[src/rtl/ifetch_unit_pkg.sv]
// Shared types for the instruction fetch front end: bus structs, queue entry and FSM state.
package ifetch_unit_pkg;

  typedef struct packed {
    logic        valid;
    logic [63:0] addr;
  } ibus_req_t;

  typedef struct packed {
    logic        addr_ok;
    logic        data_ok;
    logic [31:0] data;
  } ibus_resp_t;

  typedef struct packed {
    logic [63:0] pc;
    logic [31:0] instr;
  } fetch_q_entry_t;

  typedef enum logic [1:0] {
    FS_IDLE,
    FS_REQ,
    FS_DISCARD
  } fetch_state_t;

  localparam logic [63:0] INSTR_BYTES = 64'd4;

endpackage

[src/rtl/fetch_queue.sv]
// Small FIFO of fetched {pc, instr} pairs; head is read straight from the entry registers.
module fetch_queue
  import ifetch_unit_pkg::*;
#(
  parameter int QDEPTH = 2,
  localparam int PTR_W = $clog2(QDEPTH),
  localparam int CNT_W = PTR_W + 1
) (
  input  logic             clk,
  input  logic             reset,
  input  logic             flush_i,
  input  logic             push_i,
  input  logic             pop_i,
  input  fetch_q_entry_t   entry_i,
  output fetch_q_entry_t   entry_o,
  output logic [CNT_W-1:0] count_o,
  output logic             full_o,
  output logic             empty_o
);

  fetch_q_entry_t   mem_q [QDEPTH];
  logic [PTR_W-1:0] wr_ptr_q, rd_ptr_q;
  logic [CNT_W-1:0] count_q;
  logic             do_push, do_pop;

  assign full_o  = (count_q == CNT_W'(QDEPTH));
  assign empty_o = (count_q == '0);
  assign count_o = count_q;
  assign entry_o = mem_q[rd_ptr_q];

  // A push into a full queue is only legal when the head leaves in the same cycle.
  assign do_push = push_i & (~full_o | pop_i);
  assign do_pop  = pop_i & ~empty_o;

  always_ff @(posedge clk) begin
    if (reset || flush_i) begin
      wr_ptr_q <= '0;
      rd_ptr_q <= '0;
      count_q  <= '0;
    end else begin
      if (do_push) wr_ptr_q <= wr_ptr_q + PTR_W'(1);
      if (do_pop)  rd_ptr_q <= rd_ptr_q + PTR_W'(1);
      count_q <= count_q + CNT_W'(do_push) - CNT_W'(do_pop);
    end
  end

  generate
    for (genvar gi = 0; gi < QDEPTH; gi++) begin : g_entry
      always_ff @(posedge clk) begin
        if (reset) begin
          mem_q[gi] <= '0;
        end else if (do_push && !flush_i && wr_ptr_q == PTR_W'(gi)) begin
          mem_q[gi] <= entry_i;
        end
      end
    end
  endgenerate

endmodule

[src/rtl/ifetch_unit.sv]
// Fetch front end: owns fetch PC and ibus handshake, queues returned words for decode,
// and drops responses belonging to a path abandoned by a redirect.
module ifetch_unit
  import ifetch_unit_pkg::*;
#(
  parameter logic [63:0] RESET_PC = 64'h8000_0000,
  parameter int          QDEPTH   = 2
) (
  input  logic        clk,
  input  logic        reset,
  output ibus_req_t   ireq,
  input  ibus_resp_t  iresp,
  input  logic        redirect_valid,
  input  logic [63:0] redirect_pc,
  output logic        out_valid,
  input  logic        out_ready,
  output logic [63:0] out_pc,
  output logic [31:0] out_instr
);

  localparam int CNT_W = $clog2(QDEPTH) + 1;

  fetch_state_t     state_q, state_d;
  logic [63:0]      fetch_pc_q, fetch_pc_d;
  logic [63:0]      hold_addr_q, hold_addr_d;
  logic             q_push, q_pop, q_flush, q_full, q_empty;
  logic [CNT_W-1:0] q_count, count_after;
  fetch_q_entry_t   q_head, q_entry;
  logic             unused_addr_ok;

  assign unused_addr_ok = iresp.addr_ok;

  fetch_queue #(.QDEPTH(QDEPTH)) u_queue (
    .clk     (clk),
    .reset   (reset),
    .flush_i (q_flush),
    .push_i  (q_push),
    .pop_i   (q_pop),
    .entry_i (q_entry),
    .entry_o (q_head),
    .count_o (q_count),
    .full_o  (q_full),
    .empty_o (q_empty)
  );

  assign out_valid = ~q_empty;
  assign out_pc    = q_head.pc;
  assign out_instr = q_head.instr;
  assign q_entry   = '{pc: fetch_pc_q, instr: iresp.data};

  always_ff @(posedge clk) begin
    if (reset) begin
      state_q     <= FS_IDLE;
      fetch_pc_q  <= RESET_PC;
      hold_addr_q <= '0;
    end else begin
      state_q     <= state_d;
      fetch_pc_q  <= fetch_pc_d;
      hold_addr_q <= hold_addr_d;
    end
  end

  always_comb begin
    state_d     = state_q;
    fetch_pc_d  = fetch_pc_q;
    hold_addr_d = hold_addr_q;
    ireq        = '0;
    q_flush     = redirect_valid;
    q_pop       = out_valid & out_ready & ~redirect_valid;
    q_push      = (state_q == FS_REQ) & iresp.data_ok & ~redirect_valid;
    count_after = q_count + CNT_W'(q_push) - CNT_W'(q_pop);

    case (state_q)
      FS_IDLE: begin
        if (!q_full) state_d = FS_REQ;
      end
      FS_REQ: begin
        ireq.valid = 1'b1;
        ireq.addr  = fetch_pc_q;
        if (iresp.data_ok) begin
          fetch_pc_d = fetch_pc_q + INSTR_BYTES;
          state_d    = (count_after < CNT_W'(QDEPTH)) ? FS_REQ : FS_IDLE;
        end
      end
      FS_DISCARD: begin
        // The abandoned request stays on the bus until it completes.
        ireq.valid = 1'b1;
        ireq.addr  = hold_addr_q;
        if (iresp.data_ok) state_d = FS_REQ;
      end
      default: state_d = FS_IDLE;
    endcase

    if (redirect_valid) begin
      fetch_pc_d = redirect_pc;
      case (state_q)
        FS_IDLE: state_d = FS_REQ;
        FS_REQ: begin
          if (iresp.data_ok) begin
            state_d = FS_REQ;
          end else begin
            state_d     = FS_DISCARD;
            hold_addr_d = fetch_pc_q;
          end
        end
        FS_DISCARD: state_d = iresp.data_ok ? FS_REQ : FS_DISCARD;
        default:    state_d = FS_IDLE;
      endcase
    end
  end

endmodule

[config.mk]
export PLATFORM = ihp-sg13g2
export DESIGN_NAME = ifetch_unit
export DESIGN_NICKNAME = d
export VERILOG_FILES = /design/src/rtl/ifetch_unit_pkg.sv /design/src/rtl/fetch_queue.sv /design/src/rtl/ifetch_unit.sv
export SDC_FILE = /design/constraint.sdc
export NUM_CORES = 1
export LEC_CHECK = 0
export ABC_AREA = 1
export BUFFER_PORTS_ARGS = -buffer_cell sg13g2_buf_2
export CAP_MARGIN = 20
export CELL_PAD_IN_SITES_DETAIL_PLACEMENT = 0
export CELL_PAD_IN_SITES_GLOBAL_PLACEMENT = 2
export CORE_ASPECT_RATIO = 0.8
export CORE_UTILIZATION = 40
export DETAILED_ROUTE_END_ITERATION = 8
export HOLD_SLACK_MARGIN = 0.08
export PLACE_DENSITY_LB_ADDON = 0.1
export SLEW_MARGIN = 25
export SYNTH_ARGS = -nofsm -noshare
export SYNTH_HDL_FRONTEND = slang
export SYNTH_SLANG_ARGS = --single-unit
[constraint.sdc]
create_clock -name clk -period 7.93 [get_ports clk]
set_input_delay 1.586 -clock clk [delete_from_list [all_inputs] [get_ports clk]]
set_output_delay 1.586 -clock clk [all_outputs]
set_load 0.01 [all_outputs]
==> impl_summary.log, run 1 <==
[metrics] floorplan core area: 71400 um^2
[metrics] register bit total from synthesis: 327
[metrics] number of failing hold endpoints at the final stage: 0
[metrics] all-layer global routing usage: under 10%
[metrics] final worst path period need: 4010 ps
[metrics] cell area after technology mapping: ~29000 um^2
[metrics] Slew @ Worst Pin: around 500 ps
[metrics] max frequency: around 250 MHz
[metrics] count of warnings emitted by yosys: 1
[metrics] kind of cell with the highest combined delay on the critical path: simple AND/OR/NAND/NOR gates
[metrics] router iterations before antenna repair: 4
[metrics] PostCTS Resize Cnt: 0
[metrics] number of nets with antenna violations after detailed routing: 0
[metrics] placed inst area: about 34000 um^2
[metrics] via count of the first global-routing pass: roughly 15000
[metrics] number of library cell types mapped by synthesis: 29
[metrics] share of total power in combinational logic: approximately 5.3%
[metrics] # DRC: 0
[metrics] final worst slack: 3920 ps
[metrics] Metal4 Wirelength: approximately 460 um
[metrics] Setup Fix Bufs, Post-CTS: 0
[metrics] layout overhead on the synthesized area: 25.4%
[metrics] share of total power in sequential cells: around 57%
[metrics] initial antenna violation count: 0
[metrics] Boundary Pins: 264
[metrics] Switch Pwr: 688 uW
[metrics] number of max-fanout violations in the final report: 0
[metrics] IR drop worst, VDD: approximately 0.0031 V
[metrics] net count reported at finish: between 2000 and 3000
[metrics] number of maximum-capacitance constraint violations: 0
[metrics] Setup-failing EPs final: 0
[metrics] category of the worst setup path capture point: flip-flop
[metrics] drt via density: between 5 and 6
[metrics] Post-Place Setup Slack: between 3000 and 4000 ps
[metrics] wire length reported by the detailed router: ~68000 um
[metrics] grt ovf: 0
[metrics] Critical Path Fanout Max: 8
[metrics] RSZ-0062 raised after global routing: no
[metrics] Design Area, Final: roughly 36000 um^2
[metrics] die outline height: ~280 um
[metrics] diodes inserted: 0
[metrics] number of rows in the core area: between 60 and 70
[metrics] number of DRC markers after the initial detailed-route iteration: around 530
[metrics] Clock Latency Late Sink: 280 ps
[metrics] count of pins over their slew limit: 0
[metrics] first-pass GRT wire length: 103000 um
[metrics] count of vias placed by the detailed router: around 13000
[metrics] cell count of the worst hold path: 2
[metrics] final worst clock skew: around 5.1 ps
[metrics] hold-fix buffers at CTS: 0
[metrics] CP max-delay cell: sg13g2_nand4_1
[metrics] number of port buffers: approximately 260
[metrics] CTS tree: done
[metrics] Pwr per Cell Area: between 100 and 150 nW/um^2
[metrics] r2r worst-path depth: 16
[metrics] required time worst endpoint: between 8000 and 9000 ps
[metrics] Clock Pin Slew Worst Setup and Hold Paths: about 30 ps
[metrics] WP depth: 16
[metrics] fraction of layout cells with a size suffix above 1: a little over an eighth
[metrics] most used cells in the layout excluding fill and tap cells: 356 x sg13g2_o21ai_1, 340 x sg13g2_nand2_1, 327 x sg13g2_dfrbpq_1, 327 x sg13g2_tiehi, 262 x sg13g2_buf_2
[metrics] standby leakage power: 2.37 uW
[metrics] most common cell after layout, fill and taps aside: sg13g2_o21ai_1
[metrics] Hold/Removal Path Class: reg -> reg
[metrics] Initial Util: between 40% and 50%
[metrics] Metal2 wire length: approximately 35000 um
[metrics] type of the worst setup path: reg -> reg
[metrics] Die X: between 300 and 400 um
[metrics] sum of Metal3 wire segment lengths after detailed routing: around 32000 um
[metrics] ordered list of cells on the worst path: nand3_1 > nor3_2 > nand4_1 > nor3_2 > nand4_1 > nor3_2 > nand4_1 > nor3_2 > nand4_1 > nor3_2 > nand4_1 > nor3_2 > nand4_1 > nand3_1 > nand2_1 > a21oi_2
[metrics] maximum number of pins on one net before global-route repair: 9
[metrics] fraction of the yosys area taken by sequential cells: between 50% and 60%
[metrics] run status: finished clean
[metrics] clock tree buffer depth: 3
[metrics] synthesized netlist cell count: ~1800
[metrics] post-DP HPWL: 53100 um
[metrics] setup TNS after final layout: 0 ps
[metrics] portion of total power attributed to the clock network: 38.2%
[metrics] clock root cell: sg13g2_buf_16
[metrics] number of buffers created by CTS: 50
[metrics] global placement routability congestion: 0.523
[metrics] startpoint type of the worst setup path: flip-flop
[metrics] fraction of power spent switching nets: between 10% and 20%
[metrics] Arrival @ worst endpoint: around 4200 ps
[metrics] internal cell power: 3410 uW
[metrics] DR top layer: Metal4
[metrics] buffers and inverters on the worst path: 0
[metrics] most used flip-flop cell after synthesis: sg13g2_dfrbpq_1
[metrics] mean post-synth cell area: around 16 um^2
[metrics] wire per inst: ~27 um
[metrics] Slew HR: roughly 81%
[metrics] Die ar.: just over 90000 um^2
[metrics] total number of H-tree levels: 3
[metrics] crit share post-route: 50.6%
[metrics] worst stage delay on the critical path: ~450 ps
[metrics] sinks on the clock net: about 330
[metrics] number of well taps: 0
layout make-up:
| class | count | area, um^2 |
|---|---|---|
| Fill cell | 4194 | 35100 |
| Sequential cell | 327 | 16000 |
| Multi-Input combinational cell | 1130 | 10700 |
| Timing Repair Buffer | 418 | 3510 |
| Clock buffer | 57 | 2590 |
| Tie cell | 327 | 2370 |
| Inverter | 200 | 1090 |
| Clock inverter | 1 | 5.44 |
synth_stat cells (all sizes together), types with 3 or more instances:
master	count	area share (%)
nor2b	3	0.094
nand2	341	8.6
a21oi	141	4.5
buf	143	3.8
mux2	96	6.0
nor2	42	1.1
xnor2	11	0.55
nand3	43	1.3
a21o	3	0.13
a22oi	49	1.8
dfrbpq	327	55
inv	200	3.8
nand2b	3	0.094
nor3	23	0.92
o21ai	356	11
nand4	10	0.38
per-layer routing:
metal   vias up  GRT usage [%]
Metal1     7228              -
Metal3       76           16.4
Metal5        -              0
Metal4        0              0
Metal2     6133           21.7
tightest hold or removal path, delay by kind of cell (launching register included):
family	cells	cell delay [ps]
flip-flops	1	170
AND/OR/NAND/NOR	1	40
AO/OA/AOI/OAI	1	40
path summary, 6_finish.rpt:
| kind | slack [ps] | endpoint | start |
|---|---|---|---|
| max reg2reg | 3920 | fetch_pc_q[62] | fetch_pc_q[4] |
| min reg2reg | 290 | u_queue.mem_q[0][31] | u_queue.mem_q[0][31] |
| max | 3920 | fetch_pc_q[62] | fetch_pc_q[4] |
| min | 290 | u_queue.mem_q[0][31] | u_queue.mem_q[0][31] |
power by group through the flow:
stage / logic, uW / clock network [uW] / registers [uW]
floorplan: 134 / 0 / 2320
global placement: 214 / 0 / 2340
detailed placement: 215 / 0 / 2340
CTS: 216 / 1580 / 2320
global route: 245 / 1640 / 2320
finish: 215 / 1560 / 2320
state kept, by name (all words and copies together), names as in the netlist, named ones only:
signal and flops:
u_queue.mem_q 192, state_q 2, u_queue.count_o 2, fetch_pc_q 64
u_queue.rd_ptr_q 1, hold_addr_q 64, u_queue.wr_ptr_q 1
through the flow:
step / cells / hold WS, ps / power, uW / util [%]
CTS: 2460 / 289 / 4120 / 50.8
global placement: 2402 / 277 / 2550 / 47.2
floorplan: 2127 / 268 / 2460 / -
detailed placement: 2402 / 281 / 2550 / 47.2
global route: 2460 / 296 / 4210 / 50.8
finish: 2460 / 286 / 4100 / 50.8
logic make-up (layout without fill, tap and decap cells):
| logic type | after synthesis | after routing | share of synthesized area [%] |
|---|---|---|---|
| AOI/OAI and AO/OA | 550 | 550 | 17.7 |
| and+or+nand+nor | 471 | 471 | 12.7 |
| buffers and inverters | 343 | 676 | 7.59 |
| DFF | 327 | 327 | 55.4 |
| muxes | 96 | 96 | 6.02 |
| xor gates and xnor gates | 13 | 13 | 0.652 |
| other | 1 | 327 | 0.0251 |
No activity file was read; power rests on OpenSTA's default activity.
==> run 2, diff against run 1 <==
CORE_UTILIZATION = 34   (was 40)
clock period = 3.4 ns   (was 7.93 ns; I/O delays follow)
==> impl_summary.log, run 2 (synthesized netlist as in run 1, its figures left out) <==
[metrics] PostCTS Resize Cnt: 0
[metrics] number of nets with antenna violations after detailed routing: 0
[metrics] Critical Path Fanout Max: 7
[metrics] endpoint of the worst-slack reg-to-reg timing path: fetch_pc_q[55]
[metrics] DR top layer: Metal4
[metrics] Initial Util: 34.5%
[metrics] Slew @ Worst Pin: roughly 520 ps
[metrics] layout overhead on the synthesized area: 26.5%
[metrics] count of vias placed by the detailed router: around 14000
[metrics] CTS tree: done
[metrics] sinks on the clock net: around 330
[metrics] sum of Metal3 wire segment lengths after detailed routing: between 30000 and 40000 um
[metrics] Arrival @ worst endpoint: ~3200 ps
[metrics] fraction of layout cells with a size suffix above 1: 14.3%
[metrics] Boundary Pins: 264
[metrics] r2r worst-path depth: 21
[metrics] wire per inst: ~29 um
[metrics] all-layer global routing usage: under 10%
[metrics] count of pins over their slew limit: 0
[metrics] Hold/Removal Path Class: reg -> reg
[metrics] category of the worst setup path capture point: flip-flop
[metrics] Metal2 wire length: between 30000 and 40000 um
[metrics] number of DRC markers after the initial detailed-route iteration: between 500 and 600
[metrics] type of the worst setup path: reg -> reg
[metrics] final worst path period need: 3060 ps
[metrics] IR drop worst, VDD: between 0.01 and 0.015 V
[metrics] Post-Place Setup Slack: -133 ps
[metrics] most common cell after layout, fill and taps aside: sg13g2_o21ai_1
[metrics] clock tree buffer depth: 3
[metrics] start point of the critical path: fetch_pc_q[3]
[metrics] number of failing hold endpoints at the final stage: 0
[metrics] grt ovf: 0
[metrics] endpoint of the most critical setup path: fetch_pc_q[55]
[metrics] Die X: between 300 and 400 um
[metrics] Total Power: slightly below 10000 uW
[metrics] max frequency: between 300 and 400 MHz
[metrics] setup TNS after final layout: 0 ps
[metrics] Pwr per Cell Area: ~260 nW/um^2
[metrics] standby leakage power: between 3 and 4 uW
[metrics] crit share post-route: 90.1%
[metrics] via count of the first global-routing pass: 14700
[metrics] worst reg2reg path startpoint: fetch_pc_q[3]
[metrics] register with the most flip-flops: u_queue.mem_q
[metrics] total of fill cells in the finished design: ~5200
[metrics] diodes inserted: 0
[metrics] most used cells in the layout excluding fill and tap cells: 356 x sg13g2_o21ai_1, 340 x sg13g2_nand2_1, 327 x sg13g2_dfrbpq_1, 327 x sg13g2_tiehi, 283 x sg13g2_buf_2
[metrics] Die ar.: 107000 um^2
[metrics] Clock Pin Slew Worst Setup and Hold Paths: ~30 ps
[metrics] Setup-failing EPs final: 0
[metrics] first-pass GRT wire length: 108000 um
[metrics] number of rows in the core area: slightly below 70
[metrics] # DRC: 0
[metrics] number of maximum-capacitance constraint violations: 0
[metrics] Clock Latency Late Sink: about 280 ps
[metrics] flip-flop count of the largest register after layout: roughly 190
[metrics] final worst slack: 338 ps
[metrics] Metal4 Wirelength: 481 um
[metrics] global placement routability congestion: around 0.53
[metrics] number of buffers created by CTS: 50
[metrics] die outline height: 296 um
[metrics] run status: finished clean
[metrics] initial antenna violation count: 0
[metrics] floorplan core area: roughly 84000 um^2
[metrics] total number of H-tree levels: 3
[metrics] number of max-fanout violations in the final report: 0
[metrics] Slew HR: between 70% and 80%
[metrics] post-DP HPWL: 56700 um
[metrics] number of port buffers: about 260
[metrics] net count reported at finish: about 2600
[metrics] router iterations before antenna repair: 4
[metrics] drt via density: ~5.5
[metrics] maximum number of pins on one net before global-route repair: 9
[metrics] number of well taps: 0
[metrics] wire length reported by the detailed router: 71900 um
[metrics] required time worst endpoint: around 3600 ps
[metrics] registers with the most flip-flops: u_queue.mem_q: 192 flops, fetch_pc_q: 64 flops, hold_addr_q: 64 flops
[metrics] final worst clock skew: 6.72 ps
[metrics] startpoint type of the worst setup path: flip-flop
[metrics] clock root cell: sg13g2_buf_16
[metrics] worst setup slack for register-to-register paths: around 340 ps
==> run 2: cell count changes in the layout (fill, tap and decap cells not counted) <==
cell | before | now
sg13g2_buf_2 | 262 | 283
sg13g2_buf_4 | 0 | 3
sg13g2_buf_1 | 156 | 166
==> run 2: per-stage QoR <==
step,cells,hold slack (ps),instance area [um^2],util (%)
global route,2494,298,36600,43.7
detailed placement,2427,281,33900,40.5
floorplan,2127,268,31300,-
global placement,2427,278,33900,40.5
finish,2494,286,36600,43.7
CTS,2488,289,36500,43.6
==> run 2: worst max-delay path, stage by stage (launching register included) <==
cell and delay [ps]:
sg13g2_dfrbpq_1 220, sg13g2_nand3_1 190, sg13g2_nor3_2 140, sg13g2_nand4_1 120, sg13g2_buf_2 110, sg13g2_nor3_2 120
sg13g2_nand4_1 140, sg13g2_buf_4 110, sg13g2_nor3_2 150, sg13g2_nand4_1 150, sg13g2_buf_2 110, sg13g2_nor3_2 120
sg13g2_nand4_1 140, sg13g2_buf_2 110, sg13g2_nor3_2 110, sg13g2_buf_1 190, sg13g2_nand3_1 200, sg13g2_nor3_2 140
sg13g2_nor2b_1 150, sg13g2_a21oi_1 80, sg13g2_o21ai_1 50, sg13g2_a21oi_1 70
==> run 2: how the worst min path moves through the flow <==
stage,cells after the start,endpoint,slack (ps),startpoint
after floorplan,2,u_queue.mem_q[0][0],270,u_queue.mem_q[0][0]
after global placement,2,u_queue.mem_q[0][26],280,u_queue.mem_q[0][26]
after detailed placement,2,u_queue.mem_q[0][68],280,u_queue.mem_q[0][68]
after CTS,2,u_queue.mem_q[0][47],290,u_queue.mem_q[0][47]
after global routing,2,u_queue.mem_q[0][35],300,u_queue.mem_q[0][35]
final,2,u_queue.mem_q[1][26],290,u_queue.mem_q[1][26]
==> run 2: where the power goes <==
| group | switching, uW | internal (uW) |
|---|---|---|
| Sequential | 55.2 | 5350 |
| Clock | 1240 | 2440 |
| Combinational | 353 | 165 |
| Total | 1640 | 7950 |
==> run 2: timing repair <==
| item | 4_1_cts | 5_1_grt |
|---|---|---|
| hold buffers | 0 | 0 |
| setup buffers | 3 | 6 |
| pin swaps | 1 | 5 |
| endpoints found under the hold margin | 0 | 0 |
| setup endpoints to repair | 5 | 22 |
==> run 2: area by class of cell <==
type | count | area [um^2] | share of cell area [%]
multi-input combinational | 1130 | 10700 | 29.3
tie | 327 | 2370 | 6.48
clock buffer | 57 | 2590 | 7.06
clock inverter | 1 | 5.44 | 0.0149
sequential | 327 | 16000 | 43.8
timing repair buffer | 452 | 3820 | 10.4
inverter | 200 | 1090 | 2.98
==> run 2: routing by layer <==
layer | vias to the layer above | global-route usage, %
Metal5 | - | 0
Metal4 | 0 | 0
Metal3 | 111 | 15.5
Metal2 | 6216 | 19.3
Metal1 | 7290 | -
==> run 3, diff against run 2 <==
ABC_AREA = unset   (was 1)
==> impl_summary.log, run 3 <==
[metrics] Clock Latency Late Sink: 280 ps
[metrics] fraction of power spent switching nets: approximately 17%
[metrics] Slew HR: about four fifths
[metrics] total of fill cells in the finished design: 5885
[metrics] most used flip-flop cell after synthesis: sg13g2_dfrbpq_1
[metrics] worst setup slack for register-to-register paths: 1230 ps
[metrics] sinks on the clock net: 327
[metrics] wire length reported by the detailed router: 74400 um
[metrics] buffers and inverters on the worst path: 5
[metrics] first-pass GRT wire length: between 100000 and 150000 um
[metrics] number of library cell types mapped by synthesis: 36
[metrics] post-DP HPWL: 58700 um
[metrics] number of well taps: 0
[metrics] Most Crowded Layer GR: Metal2
[metrics] number of rows in the core area: 71
[metrics] Arrival @ worst endpoint: 1870 ps
[metrics] hold-fix buffers at CTS: 0
[metrics] startpoint of the tightest hold check path: u_queue.mem_q[1][45]
[metrics] setup TNS after final layout: 0 ps
[metrics] footprint of the flip-flops and latches: about 16000 um^2
[metrics] type of the worst setup path: reg -> out
[metrics] initial antenna violation count: 0
[metrics] kind of cell with the highest combined delay on the critical path: buffers and inverters
[metrics] global placement routability congestion: around 0.48
[metrics] most frequent cells after synthesis: 456 x sg13g2_nand2_1, 340 x sg13g2_o21ai_1, 327 x sg13g2_dfrbpq_1, 275 x sg13g2_inv_1, 121 x sg13g2_a21oi_1
[metrics] ordered list of cells on the worst path: nor2b_1 > buf_1 > buf_1 > buf_1 > a22oi_1 > inv_1 > buf_2
[metrics] wire per inst: between 20 and 30 um
[metrics] most used cells in the layout excluding fill and tap cells: 456 x sg13g2_nand2_1, 340 x sg13g2_o21ai_1, 327 x sg13g2_dfrbpq_1, 327 x sg13g2_tiehi, 276 x sg13g2_inv_1
[metrics] Die X: 376 um
[metrics] CTS tree: done
[metrics] standby leakage power: between 3 and 4 uW
[metrics] drt via density: between 5 and 6
[metrics] clock root cell: sg13g2_buf_16
[metrics] area used by multi-input combinational logic: 11400 um^2
[metrics] Die ar.: 116000 um^2
[metrics] category of the worst setup path capture point: primary output
[metrics] number of max-fanout violations in the final report: 0
[metrics] diodes inserted: 0
[metrics] GR Metal2 Demand/Resource: 21.0%
[metrics] Switch Pwr: roughly 1600 uW
[metrics] run status: finished clean
[metrics] top cell type by total area after synthesis: sg13g2_dfrbpq_1
[metrics] final worst path period need: roughly 2600 ps
[metrics] Slew @ Worst Pin: ~540 ps
[metrics] startpoint type of the worst setup path: flip-flop
[metrics] maximum number of pins on one net before global-route repair: 9
[metrics] PostCTS Resize Cnt: 0
[metrics] count of vias placed by the detailed router: 14400
[metrics] synthesized netlist cell count: around 2100
[metrics] worst reg2reg path startpoint: fetch_pc_q[12]
[metrics] flip-flop count of the largest register after layout: between 150 and 200
[metrics] grt ovf: 0
[metrics] IR drop worst, VDD: around 0.0071 V
[metrics] global routing usage on Metal3: between 10% and 20%
[metrics] Initial Util: between 30% and 40%
[metrics] CP max-delay cell: sg13g2_nor2b_1
[metrics] net count reported at finish: approximately 2800
[metrics] Hold/Removal Path Class: reg -> reg
[metrics] register bit total from synthesis: ~330
[metrics] most common cell after layout, fill and taps aside: sg13g2_nand2_1
[metrics] clock tree buffer depth: 3
[metrics] cell occurring most often along the worst timing path: sg13g2_buf_1
[metrics] number of maximum-capacitance constraint violations: 0
[metrics] max frequency: 392 MHz
[metrics] layout overhead on the synthesized area: 19.5%
[metrics] post-synth top area share: ~51%
[metrics] Setup-failing EPs final: 0
[metrics] all-layer global routing usage: under 10%
[metrics] number of nets with antenna violations after detailed routing: 0
[metrics] fraction of the yosys area taken by sequential cells: 50.5%
[metrics] Critical Path Fanout Max: 8
[metrics] required time worst endpoint: between 2000 and 3000 ps
[metrics] global routing usage on Metal4: 0%
[metrics] registers with the most flip-flops: u_queue.mem_q: 192 flops, fetch_pc_q: 64 flops, hold_addr_q: 64 flops
[metrics] count of warnings emitted by yosys: 1
[metrics] total number of H-tree levels: 3
[metrics] number of buffers created by CTS: 50
[metrics] r2r worst-path depth: 7
[metrics] Worst Hold End: u_queue.mem_q[1][45]
[metrics] cell count of the worst hold path: 2
[metrics] number of DRC markers after the initial detailed-route iteration: approximately 560
[metrics] most frequently used cell type in the post-synthesis netlist: sg13g2_nand2_1
[metrics] Metal4 Wirelength: between 700 and 800 um
[metrics] count of pins over their slew limit: 0
[metrics] Metal2 wire length: around 42000 um
[metrics] # DRC: 0
[metrics] Pwr per Cell Area: ~250 nW/um^2
[metrics] router iterations before antenna repair: 5
[metrics] via count of the first global-routing pass: ~15000
[metrics] fraction of layout cells with a size suffix above 1: 13.0%
[metrics] portion of total power attributed to the clock network: a little under two fifths
[metrics] number of failing hold endpoints at the final stage: 0
[metrics] sum of Metal3 wire segment lengths after detailed routing: around 32000 um
[metrics] top area cells in the synthesized netlist: sg13g2_dfrbpq_1 51%, sg13g2_nand2_1 10%, sg13g2_o21ai_1 9.7%, sg13g2_inv_1 4.7%, sg13g2_a21oi_1 3.5%
[metrics] cell area after technology mapping: between 30000 and 40000 um^2
[metrics] share of total power in sequential cells: 56.3%
[metrics] crit share post-route: 75.1%
[metrics] register with the most flip-flops: u_queue.mem_q
[metrics] internal cell power: just under 8000 uW
[metrics] final worst clock skew: roughly 6.2 ps
[metrics] final worst slack: approximately 850 ps
[metrics] floorplan core area: around 91000 um^2
[metrics] worst stage delay on the critical path: 480 ps
[metrics] Total Power: about 9600 uW
[metrics] Boundary Pins: 264
[metrics] Post-Place Setup Slack: between 600 and 700 ps
[metrics] number of port buffers: approximately 260
[metrics] Setup Fix Bufs, Post-CTS: 0
[metrics] Clock Pin Slew Worst Setup and Hold Paths: roughly 30 ps
[metrics] mean post-synth cell area: 15.1 um^2
[metrics] endpoint of the worst-slack reg-to-reg timing path: fetch_pc_q[63]
[metrics] share of total power in combinational logic: 5.4%
[metrics] die outline height: just over 300 um
[metrics] RSZ-0062 raised after global routing: no
==> run 3: power by group through the flow <==
stage	clock network [uW]	registers [uW]	logic [uW]
2_1_floorplan	0	5390	389
3_5_place_dp	0	5450	529
6_report	3670	5410	522
3_3_place_gp	0	5450	527
4_1_cts	3740	5410	531
5_1_grt	3880	5420	594
==> run 3: cell families after synthesis <==
kind of cell,synth area share (%)
flip-flops,50.5
AND/OR/NAND/NOR,18.2
other,0.0229
XOR/XNOR,1.97
multiplexers,0.229
buffers and inverters,13.4
AO/OA/AOI/OAI,15.7
==> run 3: how the worst max path moves through the flow <==
stage,start,slack (ps),to,cells past startpoint
2_1_floorplan,iresp[32],1640,fetch_pc_q[63],9
3_3_place_gp,iresp[32],740,u_queue.mem_q[1][78],8
3_5_place_dp,iresp[32],700,u_queue.mem_q[1][73],8
4_1_cts,state_q[0],770,ireq[11],6
5_1_grt,state_q[0],610,ireq[29],7
6_report,state_q[0],850,ireq[29],7
==> run 3: per-layer routing <==
metal	vias up	part of all wire, %
Metal3	98	43
Metal2	6385	56
Metal4	0	1.0
Metal1	7931	-
Metal5	-	0
==> run 3: final cells by class <==
class | count | share of cell area [%]
Sequential cell | 327 | 42.3
Multi-Input combinational cell | 1254 | 30.2
Timing Repair Buffer | 479 | 10.5
Clock buffer | 57 | 6.82
Tie cell | 327 | 6.26
Inverter | 276 | 3.97
Clock inverter | 1 | 0.0144
==> run 3: worst min-delay path: cells and delay by family (launching register included) <==
| family | cells | cell delay [ps] |
|---|---|---|
| flops | 1 | 170 |
| compound gates | 1 | 50 |
| buf+inv | 1 | 30 |
==> run 3: per-stage QoR <==
step / util (%) / instance area (um^2) / instances / hold WS (ps)
4_1_cts: 41.4 / 37900 / 2721 / 298
6_report: 41.4 / 37900 / 2721 / 294
3_3_place_gp: 38.6 / 35300 / 2663 / 287
5_1_grt: 41.4 / 37900 / 2721 / 308
3_5_place_dp: 38.6 / 35300 / 2663 / 289
2_1_floorplan: - / 34100 / 2420 / 276
